## config.mk

```make
export PLATFORM = asap7
export DESIGN_NAME = shift_register_sipo_framed
export DESIGN_NICKNAME = d
export VERILOG_FILES = /design/src/rtl/shift_register_pkg.sv /design/src/rtl/shift_register_sipo_framed.sv
export SDC_FILE = /design/constraint.sdc
export NUM_CORES = 1
export LEC_CHECK = 0
export ABC_AREA = 0
export BUFFER_PORTS_ARGS = -buffer_cell BUFx2_ASAP7_75t_R
export CAP_MARGIN = 20
export CELL_PAD_IN_SITES_DETAIL_PLACEMENT = 0
export CELL_PAD_IN_SITES_GLOBAL_PLACEMENT = 1
export CORE_ASPECT_RATIO = 0.6
export CORE_UTILIZATION = 45
export CORNER = BC
export CTS_BUF_LIST = BUFx2_ASAP7_75t_R
export DETAILED_ROUTE_END_ITERATION = 8
export PLACE_DENSITY = 0.92
export SETUP_SLACK_MARGIN = 30.0
export SLEW_MARGIN = 20
export SYNTH_ARGS = -nofsm -noshare
export SYNTH_HDL_FRONTEND = slang
export SYNTH_SLANG_ARGS = --single-unit
```

## constraint.sdc

```tcl
# times in ps, capacitances in fF
create_clock -name clk -period 310 [get_ports clk]
set_clock_uncertainty 15 [all_clocks]
set_input_delay 62 -clock clk [delete_from_list [all_inputs] [get_ports clk]]
set_output_delay 62 -clock clk [all_outputs]
set_load 10 [all_outputs]
```

## src/rtl/shift_register_pkg.sv

```systemverilog
// ============================================================================
// Module  : shift_register_pkg
// Brief   : Shared types and helpers for the shift-register block family.
// Revision: 1.0 - initial release
// ============================================================================
`default_nettype none

package shift_register_pkg;

    typedef enum logic {
        COLLECT = 1'b0,
        STALL   = 1'b1
    } sipo_state_t;

    // Width of a counter that indexes 0..n-1; kept at least 1 bit for tiny n.
    function automatic int cnt_width(input int n);
        return (n <= 2) ? 1 : $clog2(n);
    endfunction

endpackage

`default_nettype wire

```

## src/rtl/shift_register_sipo_framed.sv

```systemverilog
// ============================================================================
// Module  : shift_register_sipo_framed
// Brief   : MSB-first framed SIPO deserializer with a two-deep output path.
// Revision: 1.0 - initial release
// ============================================================================
`default_nettype none

module shift_register_sipo_framed
    import shift_register_pkg::*;
#(
    parameter int N = 8
) (
    input  logic         clk,
    input  logic         rst,
    input  logic         SI,
    input  logic         si_valid,
    output logic         si_ready,
    input  logic         sync,
    output logic [N-1:0] PO,
    output logic         po_valid,
    input  logic         po_ready,
    output logic         ovf,
    input  logic         ovf_clr
);

    localparam int               c_cnt_w   = cnt_width(N);
    localparam logic [c_cnt_w-1:0] c_cnt_max = c_cnt_w'(N - 1);

    sipo_state_t        r_state;
    sipo_state_t        w_state_nxt;
    logic [N-1:0]       r_sh;
    logic [c_cnt_w-1:0] r_cnt;

    logic         w_accept;
    logic         w_consume;
    logic         w_complete;
    logic         w_out_free;
    logic [N-1:0] w_word;

    assign w_accept   = si_valid && si_ready;
    assign w_consume  = po_valid && po_ready;
    assign w_word     = {r_sh[N-2:0], SI};
    assign w_complete = w_accept && !sync && (r_cnt == c_cnt_max);
    // Output stage can take a new word if empty or being drained this edge.
    assign w_out_free = !po_valid || po_ready;

    // State register
    always_ff @(posedge clk) begin
        if (rst) begin
            r_state <= COLLECT;
        end else begin
            r_state <= w_state_nxt;
        end
    end

    // Next-state logic
    always_comb begin
        w_state_nxt = r_state;
        case (r_state)
            COLLECT: if (w_complete && !w_out_free) w_state_nxt = STALL;
            STALL:   if (w_consume)                 w_state_nxt = COLLECT;
            default: w_state_nxt = COLLECT;
        endcase
    end

    // Output decode: depends only on registered state, never on po_ready.
    always_comb begin
        si_ready = (r_state == COLLECT);
    end

    always_ff @(posedge clk) begin
        if (rst) begin
            r_sh     <= '0;
            r_cnt    <= '0;
            PO       <= '0;
            po_valid <= 1'b0;
            ovf      <= 1'b0;
        end else begin
            if (si_valid && !si_ready) begin
                ovf <= 1'b1;
            end else if (ovf_clr) begin
                ovf <= 1'b0;
            end

            if (r_state == STALL) begin
                // sh holds a complete word; it moves out only when PO drains.
                if (w_consume) begin
                    PO <= r_sh;
                end
            end else begin
                if (w_accept && sync) begin
                    r_sh  <= {{(N-1){1'b0}}, SI};
                    r_cnt <= c_cnt_w'(1);
                end else if (w_accept) begin
                    r_sh <= w_word;
                    if (r_cnt == c_cnt_max) begin
                        r_cnt <= '0;
                    end else begin
                        r_cnt <= r_cnt + c_cnt_w'(1);
                    end
                end else if (sync) begin
                    r_cnt <= '0;
                end

                if (w_complete && w_out_free) begin
                    PO       <= w_word;
                    po_valid <= 1'b1;
                end else if (w_consume) begin
                    po_valid <= 1'b0;
                end
            end
        end
    end

endmodule

`default_nettype wire

```

## asap7_excerpts/config.mk

```make
# Excerpt of asap7/config.mk
# A value set with ?= is a default, which the design's own settings replace.
export DONT_USE_CELLS          = *x1p*_ASAP7* *xp*_ASAP7*
export DONT_USE_CELLS          += SDF* ICG*
export MIN_ROUTING_LAYER       ?= M2
export MIN_CLK_ROUTING_LAYER   ?= M4
export MAX_ROUTING_LAYER       ?= M7
```

## asap7_excerpts/tech.lef

```lef
# Excerpt of asap7/lef/asap7_tech_1x_201209.lef
LAYER M2
  TYPE ROUTING ;
  DIRECTION HORIZONTAL ;
  WIDTH 0.018 ;
  PITCH 0.045 0.036 ;
END M2
LAYER M3
  TYPE ROUTING ;
  DIRECTION VERTICAL ;
  PITCH 0.036 ;
  WIDTH 0.018 ;
END M3
LAYER M4
  TYPE ROUTING ;
  DIRECTION HORIZONTAL ;
  PITCH 0.048 ;
  WIDTH 0.024 ;
END M4
LAYER M5
  TYPE ROUTING ;
  DIRECTION VERTICAL ;
  PITCH 0.048 ;
  WIDTH 0.024 ;
END M5
LAYER M6
  TYPE ROUTING ;
  DIRECTION HORIZONTAL ;
  PITCH 0.064 ;
  WIDTH 0.032 ;
END M6
LAYER M7
  TYPE ROUTING ;
  DIRECTION VERTICAL ;
  PITCH 0.064 ;
  WIDTH 0.032 ;
  TYPE ROUTING ;
  DIRECTION VERTICAL ;
END M7
# Excerpt of asap7/lef/asap7sc7p5t_28_R_1x_220121a.lef
SITE asap7sc7p5t
  CLASS CORE ;
  SIZE 0.054 BY 0.270 ;
END asap7sc7p5t
```

## asap7_excerpts/setRC.tcl

```tcl
# Excerpt of asap7/setRC.tcl
# Resistance in kohm and capacitance in fF, per um of wire. Final timing uses extracted values instead.
set_layer_rc -layer M2 -resistance 4.62311E-02 -capacitance 1.84542E-01
set_layer_rc -layer M3 -resistance 3.63251E-02 -capacitance 1.53955E-01
set_layer_rc -layer M4 -resistance 2.03083E-02 -capacitance 1.89434E-01
set_layer_rc -layer M5 -resistance 1.93005E-02 -capacitance 1.71593E-01
set_layer_rc -layer M6 -resistance 1.18619E-02 -capacitance 1.76146E-01
set_layer_rc -layer M7 -resistance 1.25311E-02 -capacitance 1.47030E-01
set_wire_rc -signal -resistance 3.23151E-02 -capacitance 1.73323E-01
set_wire_rc -clock -resistance 5.13971E-02 -capacitance 1.44549E-01
```

## asap7_excerpts/cells.lib

```liberty
/* Excerpt of the cell library that the flow read, with its values unchanged. It holds, for a
   selection of cell families, the type with the most instances after synthesis of the first run.
   Some cells of the worst setup path after synthesis of the first run are included. Some of that
   path's arcs have their delay table, in full. All files have the units and conditions of the
   first. Everything else is left out. */
/* asap7/lib/NLDM/asap7sc7p5t_AO_RVT_FF_nldm_211120.lib.gz */
library (asap7sc7p5t_AO_RVT_FF_nldm_211120) {
  delay_model : table_lookup;
  capacitive_load_unit (1,ff);
  leakage_power_unit : "1pW";
  time_unit : "1ps";
  voltage_unit : "1V";
  nom_temperature : 0;
  nom_voltage : 0.77;
  operating_conditions (PVT_0P77V_0C) {
    process : 1;
    temperature : 0;
    voltage : 0.77;
  }
  cell (AO21x1_ASAP7_75t_R) {
    area : 0.08748;
    leakage_power () {
      value : 82.0151;
    }
    pin (Y) {
      direction : output;
      function : "(A1 * A2) + (B)";
    }
    pin (A1) {
      direction : input;
      capacitance : 0.620008;
    }
    pin (A2) {
      direction : input;
      capacitance : 0.634173;
    }
    pin (B) {
      direction : input;
      capacitance : 0.634463;
    }
  }
}
/* asap7/lib/NLDM/asap7sc7p5t_INVBUF_RVT_FF_nldm_220122.lib.gz */
library (asap7sc7p5t_INVBUF_RVT_FF_nldm_211120) {
  cell (INVx1_ASAP7_75t_R) {
    area : 0.04374;
    leakage_power () {
      value : 32.6162;
    }
    pin (Y) {
      direction : output;
      function : "!A";
    }
    pin (A) {
      direction : input;
      capacitance : 0.683716;
    }
  }
}
/* asap7/lib/NLDM/asap7sc7p5t_OA_RVT_FF_nldm_211120.lib.gz */
library (asap7sc7p5t_OA_RVT_FF_nldm_211120) {
  cell (OA21x2_ASAP7_75t_R) {
    area : 0.10206;
    leakage_power () {
      value : 118.393;
    }
    pin (Y) {
      direction : output;
      function : "(A1 * B) + (A2 * B)";
    }
    pin (A1) {
      direction : input;
      capacitance : 0.618357;
    }
    pin (A2) {
      direction : input;
      capacitance : 0.64849;
    }
    pin (B) {
      direction : input;
      capacitance : 0.636321;
    }
  }
}
/* asap7/lib/NLDM/asap7sc7p5t_SIMPLE_RVT_FF_nldm_211120.lib.gz */
library (asap7sc7p5t_SIMPLE_RVT_FF_nldm_250407) {
  lu_table_template (delay_template_7x7) {
    variable_1 : input_net_transition;
    variable_2 : total_output_net_capacitance;
  }
  cell (AND3x1_ASAP7_75t_R) {
    area : 0.08748;
    pin (Y) {
      direction : output;
      function : "(A * B * C)";
      timing () {
        related_pin : "B";
        timing_sense : positive_unate;
        timing_type : combinational;
        cell_rise (delay_template_7x7) {
          index_1 ("5, 10, 20, 40, 80, 160, 320");
          index_2 ("0.72, 1.44, 2.88, 5.76, 11.52, 23.04, 46.08");
          values ( \
            "16.7725, 19.377, 23.8259, 31.8249, 47.072, 77.2787, 137.556", \
            "17.7186, 20.3156, 24.7689, 32.771, 48.0234, 78.2219, 138.515", \
            "19.5793, 22.1907, 26.653, 34.652, 49.9277, 80.1295, 140.418", \
            "22.2795, 24.9614, 29.5257, 37.6974, 53.023, 83.2383, 143.532", \
            "26.2325, 28.9676, 33.5729, 41.7565, 57.2065, 87.5833, 147.897", \
            "31.7725, 34.6854, 39.4779, 47.7063, 63.1082, 93.4879, 153.993", \
            "39.2848, 42.629, 47.7858, 56.3258, 71.9671, 102.407, 162.912" \
          );
        }
      }
    }
    pin (A) {
      direction : input;
      capacitance : 0.653322;
    }
    pin (B) {
      direction : input;
      capacitance : 0.612447;
    }
    pin (C) {
      direction : input;
      capacitance : 0.645417;
    }
  }
  cell (OR3x1_ASAP7_75t_R) {
    area : 0.08748;
    cell_leakage_power : 72.8067;
    leakage_power () {
      value : 72.8067;
    }
    pin (Y) {
      direction : output;
      function : "(A) + (B) + (C)";
    }
    pin (A) {
      direction : input;
      capacitance : 0.653695;
    }
    pin (B) {
      direction : input;
      capacitance : 0.613187;
    }
    pin (C) {
      direction : input;
      capacitance : 0.646268;
    }
  }
}
/* asap7/lib/NLDM/asap7sc7p5t_SEQ_RVT_FF_nldm_220123.lib */
library (asap7sc7p5t_SEQ_RVT_FF_nldm_220123) {
  lu_table_template (delay_template_7x7) {
    variable_1 : input_net_transition;
    variable_2 : total_output_net_capacitance;
  }
  cell (DFFHQNx1_ASAP7_75t_R) {
    area : 0.2916;
    leakage_power () {
      value : 150.698;
    }
    pin (QN) {
      direction : output;
      function : "IQN";
      timing () {
        related_pin : "CLK";
        timing_sense : non_unate;
        timing_type : rising_edge;
        cell_rise (delay_template_7x7) {
          index_1 ("5, 10, 20, 40, 80, 160, 320");
          index_2 ("0.72, 1.44, 2.88, 5.76, 11.52, 23.04, 46.08");
          values ( \
            "33.7549, 37.0862, 42.5329, 51.6495, 67.6078, 98.0141, 158.312", \
            "35.3278, 38.6193, 44.0722, 53.2093, 69.1807, 99.5755, 159.863", \
            "37.8917, 41.225, 46.6707, 55.7888, 71.7458, 102.15, 162.447", \
            "41.5975, 44.9369, 50.3807, 59.4977, 75.4545, 105.863, 166.15", \
            "46.4214, 49.7606, 55.2055, 64.3239, 80.2705, 110.691, 170.977", \
            "52.6827, 56.0193, 61.4665, 70.5944, 86.5556, 116.977, 177.287", \
            "60.1412, 63.481, 68.9239, 78.0464, 94.0076, 124.42, 184.711" \
          );
        }
      }
    }
    pin (CLK) {
      direction : input;
      capacitance : 0.52201;
    }
    pin (D) {
      direction : input;
      capacitance : 0.62135;
    }
    ff (IQN,IQNN) {
      clocked_on : "CLK";
      next_state : "!D";
    }
  }
}
```

* Yosys cells after proc, flatten, opt, wreduce, memory -nomap -nowiden
Index checks and enable logic that the tools add are counted.
Operators by class: $add $sub $neg 1, equal/unequal tests 2, mux-type cells 16, bitwise operators 1, reduce and logical (&&, ||, !) cells 21
Operators by type and width (count):
- 2-to-1 mux 8 bit | 5
- 2-to-1 mux 3 bit | 4
- logical AND 1 bit | 8
- AND reduction 2 bit | 4
- nonzero test 2 bit | 4
- 2-to-1 mux 1 bit | 6
- adder 3 x 1 -> 3 bit, second input constant | 1
- equality test 3 bit, second input constant | 1
- zero test 1 bit | 3
- nonzero test 3 bit | 1
- != test 2 x 1 -> 1 bit, second input constant | 1
- case mux 1 bit (2 select lines) | 1
- logical OR 1 bit | 1
- inverter 1 bit | 1
Word-level totals: register bits after elaboration 22, input bits 7, output and inout bits 11, logic and storage cells 47

* Depth between registers and ports, before layout
Gate-level depths: netlist of the first run.
word-level depth 7, mapped depth 6

* Worst setup path after synthesis of the first run
Ideal clock, no wire load.
kind flip-flop to flip-flop, from reg r_state, to reg PO[0], setup time 15.1 ps, data arrival time 176.9 ps, data required time 279.9 ps, setup slack 103.0 ps, stages on the path, launching flop included 7, buffers on the path 2, cells stage by stage DFFHQNx1 BUFx6f AND2x4 AO32x1 BUFx6f AND3x1 OA21x2
On the way: cells in the longest elaborated chain, start to end 7, elaborated cells between the ends (all ways) 9
RTL lines:
- start: declaration | line shift_register_sipo_framed.sv:29 | sipo_state_t r_state;
- start signal: assignment | line shift_register_sipo_framed.sv:52 | r_state <= w_state_nxt;
- inverter 1 bit (no source line)
- logical AND 1 bit | line shift_register_sipo_framed.sv:40 | assign w_accept = si_valid && si_ready;
- logical AND 1 bit (2 in a row) | line shift_register_sipo_framed.sv:43 | assign w_complete = w_accept && !sync && (r_cnt == c_cnt_max);
- logical AND 1 bit | line shift_register_sipo_framed.sv:105 | if (w_complete && w_out_free) begin
- nonzero test 2 bit (no source line)
- AND reduction 2 bit (no source line)
- end signal: assignment | line shift_register_sipo_framed.sv:88 | PO <= r_sh;
- end signal: assignment | line shift_register_sipo_framed.sv:106 | PO <= w_word;
- end: declaration | line shift_register_sipo_framed.sv:19 | output logic [N-1:0] PO,
Parallel ways exist; a longest one is shown, timed or not. A chain may end at the register's enable or synchronous reset.

* Worst setup path after layout of the first run
from reg r_state, to reg PO[7]
The elaborated chain is that of the path after synthesis.

* The excerpt's cells in the synthesized netlist of the first run
Cells by type:
- DFFHQNx1 | count 22, area of all instances 6.415 um2
- AO21x1 | count 16, area of all instances 1.400 um2
- OR3x1 | count 15, area of all instances 1.312 um2
- OA21x2 | count 14, area of all instances 1.429 um2
- INVx1 | count 14, area of all instances 0.612 um2
- AND3x1 | count 1, area of all instances 0.087 um2
- other types (21) | count 53, area of all instances 5.570 um2
- all cells | count 135, area of all instances 16.825 um2

* Worst setup path after synthesis of the first run, arc by arc
Ideal clock, no wire load.
Launch: kind flip-flop to flip-flop, launch clock arrival 0.0 ps
Arc by arc:
- DFFHQNx1 | arc CLK -> QN, edge in and out rise -> rise, input slew 0.0 ps, fanout 2, load 11.33 fF, cell delay 65.5 ps, output arrival 65.5 ps
- BUFx6f | arc A -> Y, edge in and out rise -> rise, input slew 73.3 ps, fanout 9, load 7.47 fF, cell delay 25.3 ps, output arrival 90.8 ps
- AND2x4 | arc A -> Y, edge in and out rise -> rise, input slew 12.7 ps, fanout 9, load 5.69 fF, cell delay 18.0 ps, output arrival 108.8 ps
- AO32x1 | arc A3 -> Y, edge in and out rise -> rise, input slew 12.4 ps, fanout 1, load 1.33 fF, cell delay 20.3 ps, output arrival 129.1 ps
- BUFx6f | arc A -> Y, edge in and out rise -> rise, input slew 14.7 ps, fanout 9, load 5.70 fF, cell delay 15.6 ps, output arrival 144.7 ps
- AND3x1 | arc B -> Y, edge in and out rise -> rise, input slew 9.2 ps, fanout 1, load 0.65 fF, cell delay 17.3 ps, output arrival 162.0 ps
- OA21x2 | arc A2 -> Y, edge in and out rise -> rise, input slew 8.9 ps, fanout 1, load 0.62 fF, cell delay 14.9 ps, output arrival 176.9 ps
End of the path: data arrival time 176.9 ps, data required time 279.9 ps, setup slack 103.0 ps

==> impl_metrics.tcl, run 1 <==
set metrics [dict create \
    detailed_route_via_count 1174 \
    report.final.setup_viol 0 \
    cts_htree_levels 1 \
    syn_inst 135 \
    power.combinational.fraction 0.086 \
    drt_pass1_iterations 2 \
    synth-xor-area-share 0 \
    yosys.cell_types.count 27 \
    synth.yosys.seq_area_share 0.381 \
    wirelength_um 279 \
    clockBufferDepth 2 \
    grt_start_max_net_pins 18 \
    power.clock.fraction 0.264 \
    layout_common_cells "22 x DFFHQNx1_ASAP7_75t_R, 20 x BUFx2_ASAP7_75t_R, 16 x AO21x1_ASAP7_75t_R" \
    rsz0062_at_grt "no" \
    starting_utilization_of_the_core_area 0.468 \
    synth-seq-cells 22 \
    master_cell_of_the_clock_root_buffer "BUFx2_ASAP7_75t_R" \
    floorplan.rows 17 \
    maxCapViolations 0 \
    port_buffers 17 \
    final.min_clock_period_ps 216 \
    sequential_cell_area_um2 6.42 \
    grt_pass1_wl_um 481 \
    routedWlPerCell_um 1.53 \
    initialDrtViolationCount 20 \
    place.gp.congestion 0.532 \
    final_common_cell "DFFHQNx1_ASAP7_75t_R" \
    multiInputGateArea_um2 8.95 \
    criticalPathCategory "reg -> reg" \
    antenna_cells 0 \
    syn_area_um2 16.8 \
    crit_path_end_kind "flip-flop" \
    post_synth_and_or_nand_nor_area_fraction 0.238 \
    ir_drop_mv 1.93 \
    pre_cts_slack_ps 95.4 \
    path_max_fanout 14 \
    grt_use_total 0.0568 \
    cts-resized-gates 0 \
    tritoncts "done" \
    sw_frac_of_total 0.246 \
    yosysWarnings 1 \
    hold_ws_ps 23.5 \
    drt.antenna.violating_nets 0 \
    cts.reportedPaths.clkPinSlew_ps 26 \
    run_status "finished clean" \
    cts.sink_count 22 \
    synth_comb_area_leader "compound AO/OA/AOI/OAI gates" \
    relative_slew_margins 0.767 \
    fin_setup_tns_ps 0 \
    place.detailed.instances 179 \
    static-leakage-power_nw 11.7 \
    post_drt_via_cell_ratio 6.45 \
    finalMaxSlewViolations 0 \
    cts_setup_buffers 0 \
    timing.fmax_ghz 4.63 \
    synth_compound_area_frac 0.294 \
    netSwitchingPower_mw 0.0412 \
    drive_above_1_share 0.351 \
    crit_required_ps 318 \
    gr-total-overflow 0 \
    timing_worst_slew_pin_value_ps 74.4 \
    worst_slack_ps 93.9 \
    numCtsBuffers 3 \
    dp.final_hpwl_um 211 \
    holdBufCountCts 0 \
    reg2reg_from "r_state$_SDFF_PP0_" \
    p_int_mw 0.127 \
    drcViolationCount 0 \
    postSynthAreaPerCell_um2 0.125 \
    arrival_ps 224 \
    finalNetCount 157 \
    floorplan.io_pins 18 \
    start_kind "flip-flop" \
    worstSetupStartpoint "r_state$_SDFF_PP0_" \
    power_per_cell_area_nw_per_um2 9040 \
    holdCritStartpoint "po_ready" \
    area_delta_synth_final_pct 10.4 \
    floorplan.die_area_um2 66.6 \
    p_seq_frac 0.650 \
    fp.coreArea_um2 35.9 \
    synth.net_count 142 \
    adder_cell_share_of_the_synthesized_area 0 \
    die_w_um 9.89 \
    holdCritPathClass "in -> reg" \
    fill_cells 202 \
    latest_clock_arrival_within_the_worst_skew_pair_ps 35 \
    period_share 0.697 \
    post_layout_nonfiller_instances 182 \
    grt_pass1_vias 1090 \
    die-height_um 6.74 \
    timing_hold_violations_final 0 \
]
-- flip-flops by register name, indices dropped and copies added, names as in the netlist --
signal / count
PO: 8
r_sh: 8
r_cnt: 3
ovf: 1
po_valid: 1
r_state: 1
-- cells by family after synthesis --
kind of cell           count (synthesis)
AND/OR/NAND/NOR                       44
AO/OA/AOI/OAI                         46
buffers and inverters                 23
flip-flops                            22
-- power by group through the flow --
stage	Combinational [mW]	Clock [mW]	Sequential [mW]
detailed placement	0.0143	0	0.113
finish	0.0145	0.0443	0.109
floorplan	0.0130	0	0.113
global placement	0.0142	0	0.113
global route	0.0150	0.0480	0.109
CTS	0.0143	0.0449	0.109
-- stage by stage --
stage	utilization	cell area, um^2	total power, mW
2_1_floorplan	-	16.8	0.126
3_3_place_gp	0.511	18.4	0.128
3_5_place_dp	0.511	18.4	0.128
4_1_cts	0.517	18.6	0.168
5_1_grt	0.517	18.6	0.172
6_report	0.517	18.6	0.168
-- worst max-delay path, stage by stage, from the launching register on --
cell	delay, ps
DFFHQNx1_ASAP7_75t_R	57
BUFx3_ASAP7_75t_R	31
AND2x4_ASAP7_75t_R	24
AO32x1_ASAP7_75t_R	40
AO21x1_ASAP7_75t_R	24
AOI21x1_ASAP7_75t_R	8
-- path summary, 6_finish.rpt --
| check | end | slack, ps | depth (start not counted) |
|---|---|---|---|
| setup / recovery | PO[7]$_SDFFE_PP0P_ | 94 | 5 |
| hold / removal | r_state$_SDFF_PP0_ | 23 | 2 |
| setup reg to reg | PO[7]$_SDFFE_PP0P_ | 94 | 5 |
| hold reg to reg | PO[5]$_SDFFE_PP0P_ | 31 | 2 |
-- final cells by class --
type                            count  area share
Multi-Input combinational cell     90       0.482
Clock buffer                        3      0.0118
Timing Repair Buffer               18      0.0714
Tap cell                           34      0.0534
Inverter                           15      0.0361
Sequential cell                    22       0.345
-- Yosys cell counts --
| cell | n | area, um^2 |
|---|---|---|
| DFFHQNx1_ASAP7_75t_R | 22 | 6.42 |
| AO21x1_ASAP7_75t_R | 16 | 1.40 |
| OR3x1_ASAP7_75t_R | 15 | 1.31 |
| INVx1_ASAP7_75t_R | 14 | 0.612 |
| OA21x2_ASAP7_75t_R | 14 | 1.43 |
| NOR2x1_ASAP7_75t_R | 10 | 0.875 |
| AND2x2_ASAP7_75t_R | 8 | 0.700 |
| AOI21x1_ASAP7_75t_R | 8 | 0.933 |
| BUFx2_ASAP7_75t_R | 4 | 0.292 |
| NAND2x1_ASAP7_75t_R | 3 | 0.262 |
| OR2x2_ASAP7_75t_R | 3 | 0.262 |
| BUFx6f_ASAP7_75t_R | 2 | 0.292 |
| OA211x2_ASAP7_75t_R | 2 | 0.233 |
| AND2x4_ASAP7_75t_R | 1 | 0.146 |
| AND3x1_ASAP7_75t_R | 1 | 0.0875 |
| AND4x1_ASAP7_75t_R | 1 | 0.102 |
| AO32x1_ASAP7_75t_R | 1 | 0.117 |
| AOI221x1_ASAP7_75t_R | 1 | 0.204 |
| BUFx3_ASAP7_75t_R | 1 | 0.0875 |
| BUFx4f_ASAP7_75t_R | 1 | 0.117 |
| INVx2_ASAP7_75t_R | 1 | 0.0583 |
| NOR3x1_ASAP7_75t_R | 1 | 0.160 |
| OA22x2_ASAP7_75t_R | 1 | 0.146 |
| OA31x2_ASAP7_75t_R | 1 | 0.219 |
| OAI21x1_ASAP7_75t_R | 1 | 0.117 |
| OAI22x1_ASAP7_75t_R | 1 | 0.146 |
| OR4x1_ASAP7_75t_R | 1 | 0.102 |
-- layer usage --
layer | vias to the layer above | track usage | share of wire | wire [um]
M4 | 11 | 0.0263 | 0.10 | 28
M6 | 0 | 0 | 0 | 0
M3 | 66 | 0.0896 | 0.40 | 112
M2 | 613 | 0.146 | 0.46 | 129
M7 | - | 0 | 0 | 0
M1 | 484 | - | - | -
M5 | 0 | 0.0165 | 0.032 | 9
Note: power is estimated with default switching activity, not from simulation.
==> run 2, diff against run 1 <==
clock period = 220 ps   (was 310 ps; I/O delays follow)
==> impl_metrics.tcl, run 2 (synthesis gave the netlist of run 1 again) <==
set metrics [dict create \
    cts.sink_count 22 \
    power_per_cell_area_nw_per_um2 12900 \
    antenna_cells 0 \
    r2r_setup_slack_ps 39 \
    tritoncts "done" \
    floorplan.rows 17 \
    die-height_um 6.74 \
    gr-total-overflow 0 \
    maxCapViolations 0 \
    path_max_fanout 7 \
    fin_setup_tns_ps 0 \
    timing_hold_violations_final 0 \
    holdCritStartpoint "po_ready" \
    min_delay_worst_endpoint "r_state$_SDFF_PP0_" \
    port_buffers 17 \
    run_status "finished clean" \
    clockBufferDepth 2 \
    timing.fmax_ghz 5.30 \
    rsz0062_at_grt "yes" \
    drt_pass1_iterations 3 \
    latest_clock_arrival_within_the_worst_skew_pair_ps 37 \
    static-leakage-power_nw 12.5 \
    reg2reg_from "r_state$_SDFF_PP0_" \
    drive_above_1_share 0.387 \
    floorplan.die_area_um2 66.6 \
    floorplan.io_pins 18 \
    routedWlPerCell_um 1.60 \
    post_drt_via_cell_ratio 6.55 \
    criticalPathCategory "reg -> out" \
    holdBufCountCts 0 \
    start_kind "flip-flop" \
    pre_cts_slack_ps 28.1 \
    wirelength_um 302 \
    holdCritPathClass "in -> reg" \
    crit_required_ps 161 \
    fill_cells 182 \
    finalNetCount 163 \
    drcViolationCount 0 \
    drt.antenna.violating_nets 0 \
    worst_slack_ps 31.5 \
    final_common_cell "DFFHQNx1_ASAP7_75t_R" \
    detailed_route_via_count 1238 \
    finalMaxSlewViolations 0 \
    top_flop_regs "PO: 8 flops, r_sh: 8 flops, r_cnt: 3 flops" \
    grt_use_total 0.0588 \
    worstSetupStartpoint "r_state$_SDFF_PP0_" \
    ir_drop_mv 2.69 \
    grt_pass1_wl_um 490 \
    timing.reg2reg.worst_path_depth 5 \
    area_delta_synth_final_pct 14.4 \
    period_share 0.857 \
    final.min_clock_period_ps 189 \
    worstHoldPathCells 2 \
    grt_start_max_net_pins 17 \
    place.gp.congestion 0.541 \
    fp.coreArea_um2 35.9 \
    crit_path_end_kind "output port" \
    report.final.setup_viol 0 \
    initialDrtViolationCount 28 \
    master_cell_of_the_clock_root_buffer "BUFx2_ASAP7_75t_R" \
    layout_common_cells "21 x DFFHQNx1_ASAP7_75t_R, 19 x BUFx2_ASAP7_75t_R, 16 x AO21x1_ASAP7_75t_R" \
    cts.reportedPaths.clkPinSlew_ps 30 \
    grt_pass1_vias 1131 \
    crit-reg2reg-capture "PO[6]$_SDFFE_PP0P_" \
    die_w_um 9.89 \
    dp.final_hpwl_um 215 \
    timing_worst_slew_pin_value_ps 50.5 \
    relative_slew_margins 0.842 \
    arrival_ps 130 \
    numCtsBuffers 3 \
    cts_htree_levels 1 \
    starting_utilization_of_the_core_area 0.468 \
]
[run 2: report_power, final]
| part | total, mW | leakage [nW] | switching (mW) | internal (mW) |
|---|---|---|---|---|
| clock | 0.0720 | 0.179 | 0.0506 | 0.0213 |
| sequential | 0.154 | 3.67 | 0.00251 | 0.151 |
| combinational | 0.0219 | 8.67 | 0.0126 | 0.00927 |
[run 2: worst max-delay path by stage]
stage,endpoint,cells after the start
2_1_floorplan,PO[0]$_SDFFE_PP0P_,6
3_3_place_gp,PO[0]$_SDFFE_PP0P_,5
3_5_place_dp,PO[0]$_SDFFE_PP0P_,5
4_1_cts,si_ready,2
5_1_grt,si_ready,2
6_report,si_ready,2
[run 2: area by class of cell]
class | count | area (um^2) | share of cell area
timing repair buffer | 23 | 1.78 | 0.0924
inverter | 15 | 0.671 | 0.0348
clock inverter | 1 | 0.0729 | 0.00379
multi-input combinational | 91 | 9.08 | 0.472
tap | 34 | 0.991 | 0.0515
sequential | 22 | 6.43 | 0.334
clock buffer | 3 | 0.219 | 0.0114
[run 2: what timing repair did]
action | 4_1_cts | 5_1_grt
pin swaps | 0 | 1
resized for setup | 1 | 1
cloned | 0 | 1
endpoints found under the setup margin | 3 | 2
setup buffers | 2 | 0
[run 2: layer usage]
metal,part of all wire,wire (um),global-route usage
M2,0.44,134,0.138
M3,0.42,128,0.105
M4,0.086,26,0.0244
M5,0.036,11,0.0206
M6,0,0,0
M7,0,0,0
[run 2: per-stage QoR]
step	cell area (um^2)	util	std cells	hold WS, ps	power, mW
5_1_grt	19.2	0.535	189	3.61	0.254
4_1_cts	19.1	0.532	188	4.27	0.249
2_1_floorplan	16.8	-	135	29.4	0.177
6_report	19.2	0.535	189	5.14	0.248
3_3_place_gp	18.6	0.518	182	30.9	0.181
3_5_place_dp	18.6	0.518	182	31.1	0.181
[run 2: critical path, cell delays in order, from the launching register on]
cell and delay (ps):
DFFHQNx2_ASAP7_75t_R 47, BUFx3_ASAP7_75t_R 21, BUFx3_ASAP7_75t_R 24
==> run 3, diff against run 2 <==
PLACE_DENSITY = 0.85   (was 0.92)
==> impl_metrics.tcl, run 3 (synthesis gave the netlist of run 1 again) <==
set metrics [dict create \
    run_status "finished clean" \
    arrival_ps 129 \
    maxCapViolations 0 \
    master_cell_of_the_clock_root_buffer "BUFx2_ASAP7_75t_R" \
    top_flop_regs "PO: 8 flops, r_sh: 8 flops, r_cnt: 3 flops" \
    grt_pass1_wl_um 532 \
    holdCritStartpoint "po_ready" \
    clockBufferDepth 2 \
    finalNetCount 164 \
    timing_worst_slew_pin_value_ps 52.9 \
    initialDrtViolationCount 19 \
    port_buffers 17 \
    final_common_cell "DFFHQNx1_ASAP7_75t_R" \
    hold_ws_ps 8.92 \
    path_max_fanout 6 \
    cts.reportedPaths.clkPinSlew_ps 28 \
    area_delta_synth_final_pct 15.8 \
    timing.fmax_ghz 5.33 \
    worstHoldPathCells 2 \
    floorplan.die_area_um2 66.6 \
    crit_required_ps 161 \
    start_kind "flip-flop" \
    relative_slew_margins 0.835 \
    crit_top_cell "BUFx3_ASAP7_75t_R" \
    timing_hold_violations_final 0 \
    holdBufCountCts 0 \
    critical_path_cell_sequence "BUFx3, BUFx3" \
    die_w_um 9.89 \
    dp.final_hpwl_um 231 \
    fp.coreArea_um2 35.9 \
    reg2reg_from "r_state$_SDFF_PP0_" \
    worstSetupStartpoint "r_state$_SDFF_PP0_" \
    drt.antenna.violating_nets 0 \
    critical_path.slowest_cell "DFFHQNx2_ASAP7_75t_R" \
    report.final.setup_viol 0 \
    grt_use_total 0.0640 \
    ir_drop_mv 3.63 \
    min_delay_worst_endpoint "r_state$_SDFF_PP0_" \
    routedWlPerCell_um 1.61 \
    grt_pass1_vias 1181 \
    crit_path_end_kind "output port" \
    holdCritPathClass "in -> reg" \
    power_per_cell_area_nw_per_um2 12600 \
    antenna_cells 0 \
    numCtsBuffers 3 \
    detailed_route_via_count 1239 \
    rsz0062_at_grt "yes" \
    pre_cts_slack_ps 25.7 \
    floorplan.rows 17 \
    drt_pass1_iterations 3 \
    layout_common_cells "21 x DFFHQNx1_ASAP7_75t_R, 19 x BUFx2_ASAP7_75t_R, 16 x AO21x1_ASAP7_75t_R" \
    period_share 0.852 \
    worst_slack_ps 32.5 \
    wirelength_um 305 \
    drcViolationCount 0 \
    crit_path_max_incr_delay_ps 49 \
    drive_above_1_share 0.397 \
    route.m4.wl_um 26 \
    latest_clock_arrival_within_the_worst_skew_pair_ps 36 \
    wirelength_m2_um 140 \
    fin_setup_tns_ps 0 \
    timing.reg2reg.worst_path_depth 5 \
    post_drt_via_cell_ratio 6.52 \
    fill_cells 203 \
    floorplan.io_pins 18 \
    tritoncts "done" \
    gr-total-overflow 0 \
    cts.sink_count 22 \
    m3RoutedLength_um 126 \
    starting_utilization_of_the_core_area 0.468 \
    finalMaxSlewViolations 0 \
    grt_start_max_net_pins 17 \
    crit-reg2reg-capture "PO[3]$_SDFFE_PP0P_" \
    criticalPathCategory "reg -> out" \
    final.min_clock_period_ps 188 \
    place.gp.congestion 0.499 \
    r2r_setup_slack_ps 37 \
    die-height_um 6.74 \
    static-leakage-power_nw 13.2 \
    cts_htree_levels 1 \
]
==> run 3: worst max-delay path by stage <==
stage,endpoint,depth (start not counted)
2_1_floorplan,PO[0]$_SDFFE_PP0P_,6
3_3_place_gp,PO[0]$_SDFFE_PP0P_,5
3_5_place_dp,PO[0]$_SDFFE_PP0P_,5
4_1_cts,si_ready,2
5_1_grt,si_ready,2
6_report,si_ready,2
==> run 3: area by class of cell <==
cell class                 count  area (um^2)  share of cell area
timing repair buffer          25         2.08               0.107
inverter                      15        0.671              0.0344
multi-input combinational     90         9.01               0.463
tap                           34        0.991              0.0509
clock buffer                   4        0.292              0.0150
sequential                    22         6.43               0.330
==> run 3: per-stage QoR <==
step / utilization / total power [mW] / area (um^2) / std cells
6_report: 0.542 / 0.246 / 19.5 / 190
5_1_grt: 0.542 / 0.253 / 19.5 / 190
4_1_cts: 0.534 / 0.247 / 19.2 / 189
3_5_place_dp: 0.518 / 0.181 / 18.6 / 182
3_3_place_gp: 0.518 / 0.181 / 18.6 / 182
2_1_floorplan: - / 0.177 / 16.8 / 135
==> run 3: repair_timing <==
| action | in CTS | in global routing |
|---|---|---|
| resized for setup | 1 | 5 |
| setup buffers | 3 | 1 |
| pin swaps | 0 | 1 |
| setup endpoints to repair | 9 | 9 |
==> run 3: metal layers <==
layer	part of all wire	global-route usage
M3	0.41	0.111
M5	0.033	0.0158
M4	0.085	0.0263
M7	0	0
M2	0.46	0.159
M6	0	0
==> run 3: power by group <==
part	switching [mW]	total, mW	internal, mW
clock	0.0459	0.0703	0.0244
combinational	0.0125	0.0218	0.00933
sequential	0.00248	0.154	0.151
total	0.0608	0.246	0.185
==> run 3: critical path, delay by kind of cell, from the launching register on <==
kind | cells | cell delay [ps]
buffers and inverters | 2 | 43
DFF | 1 | 49
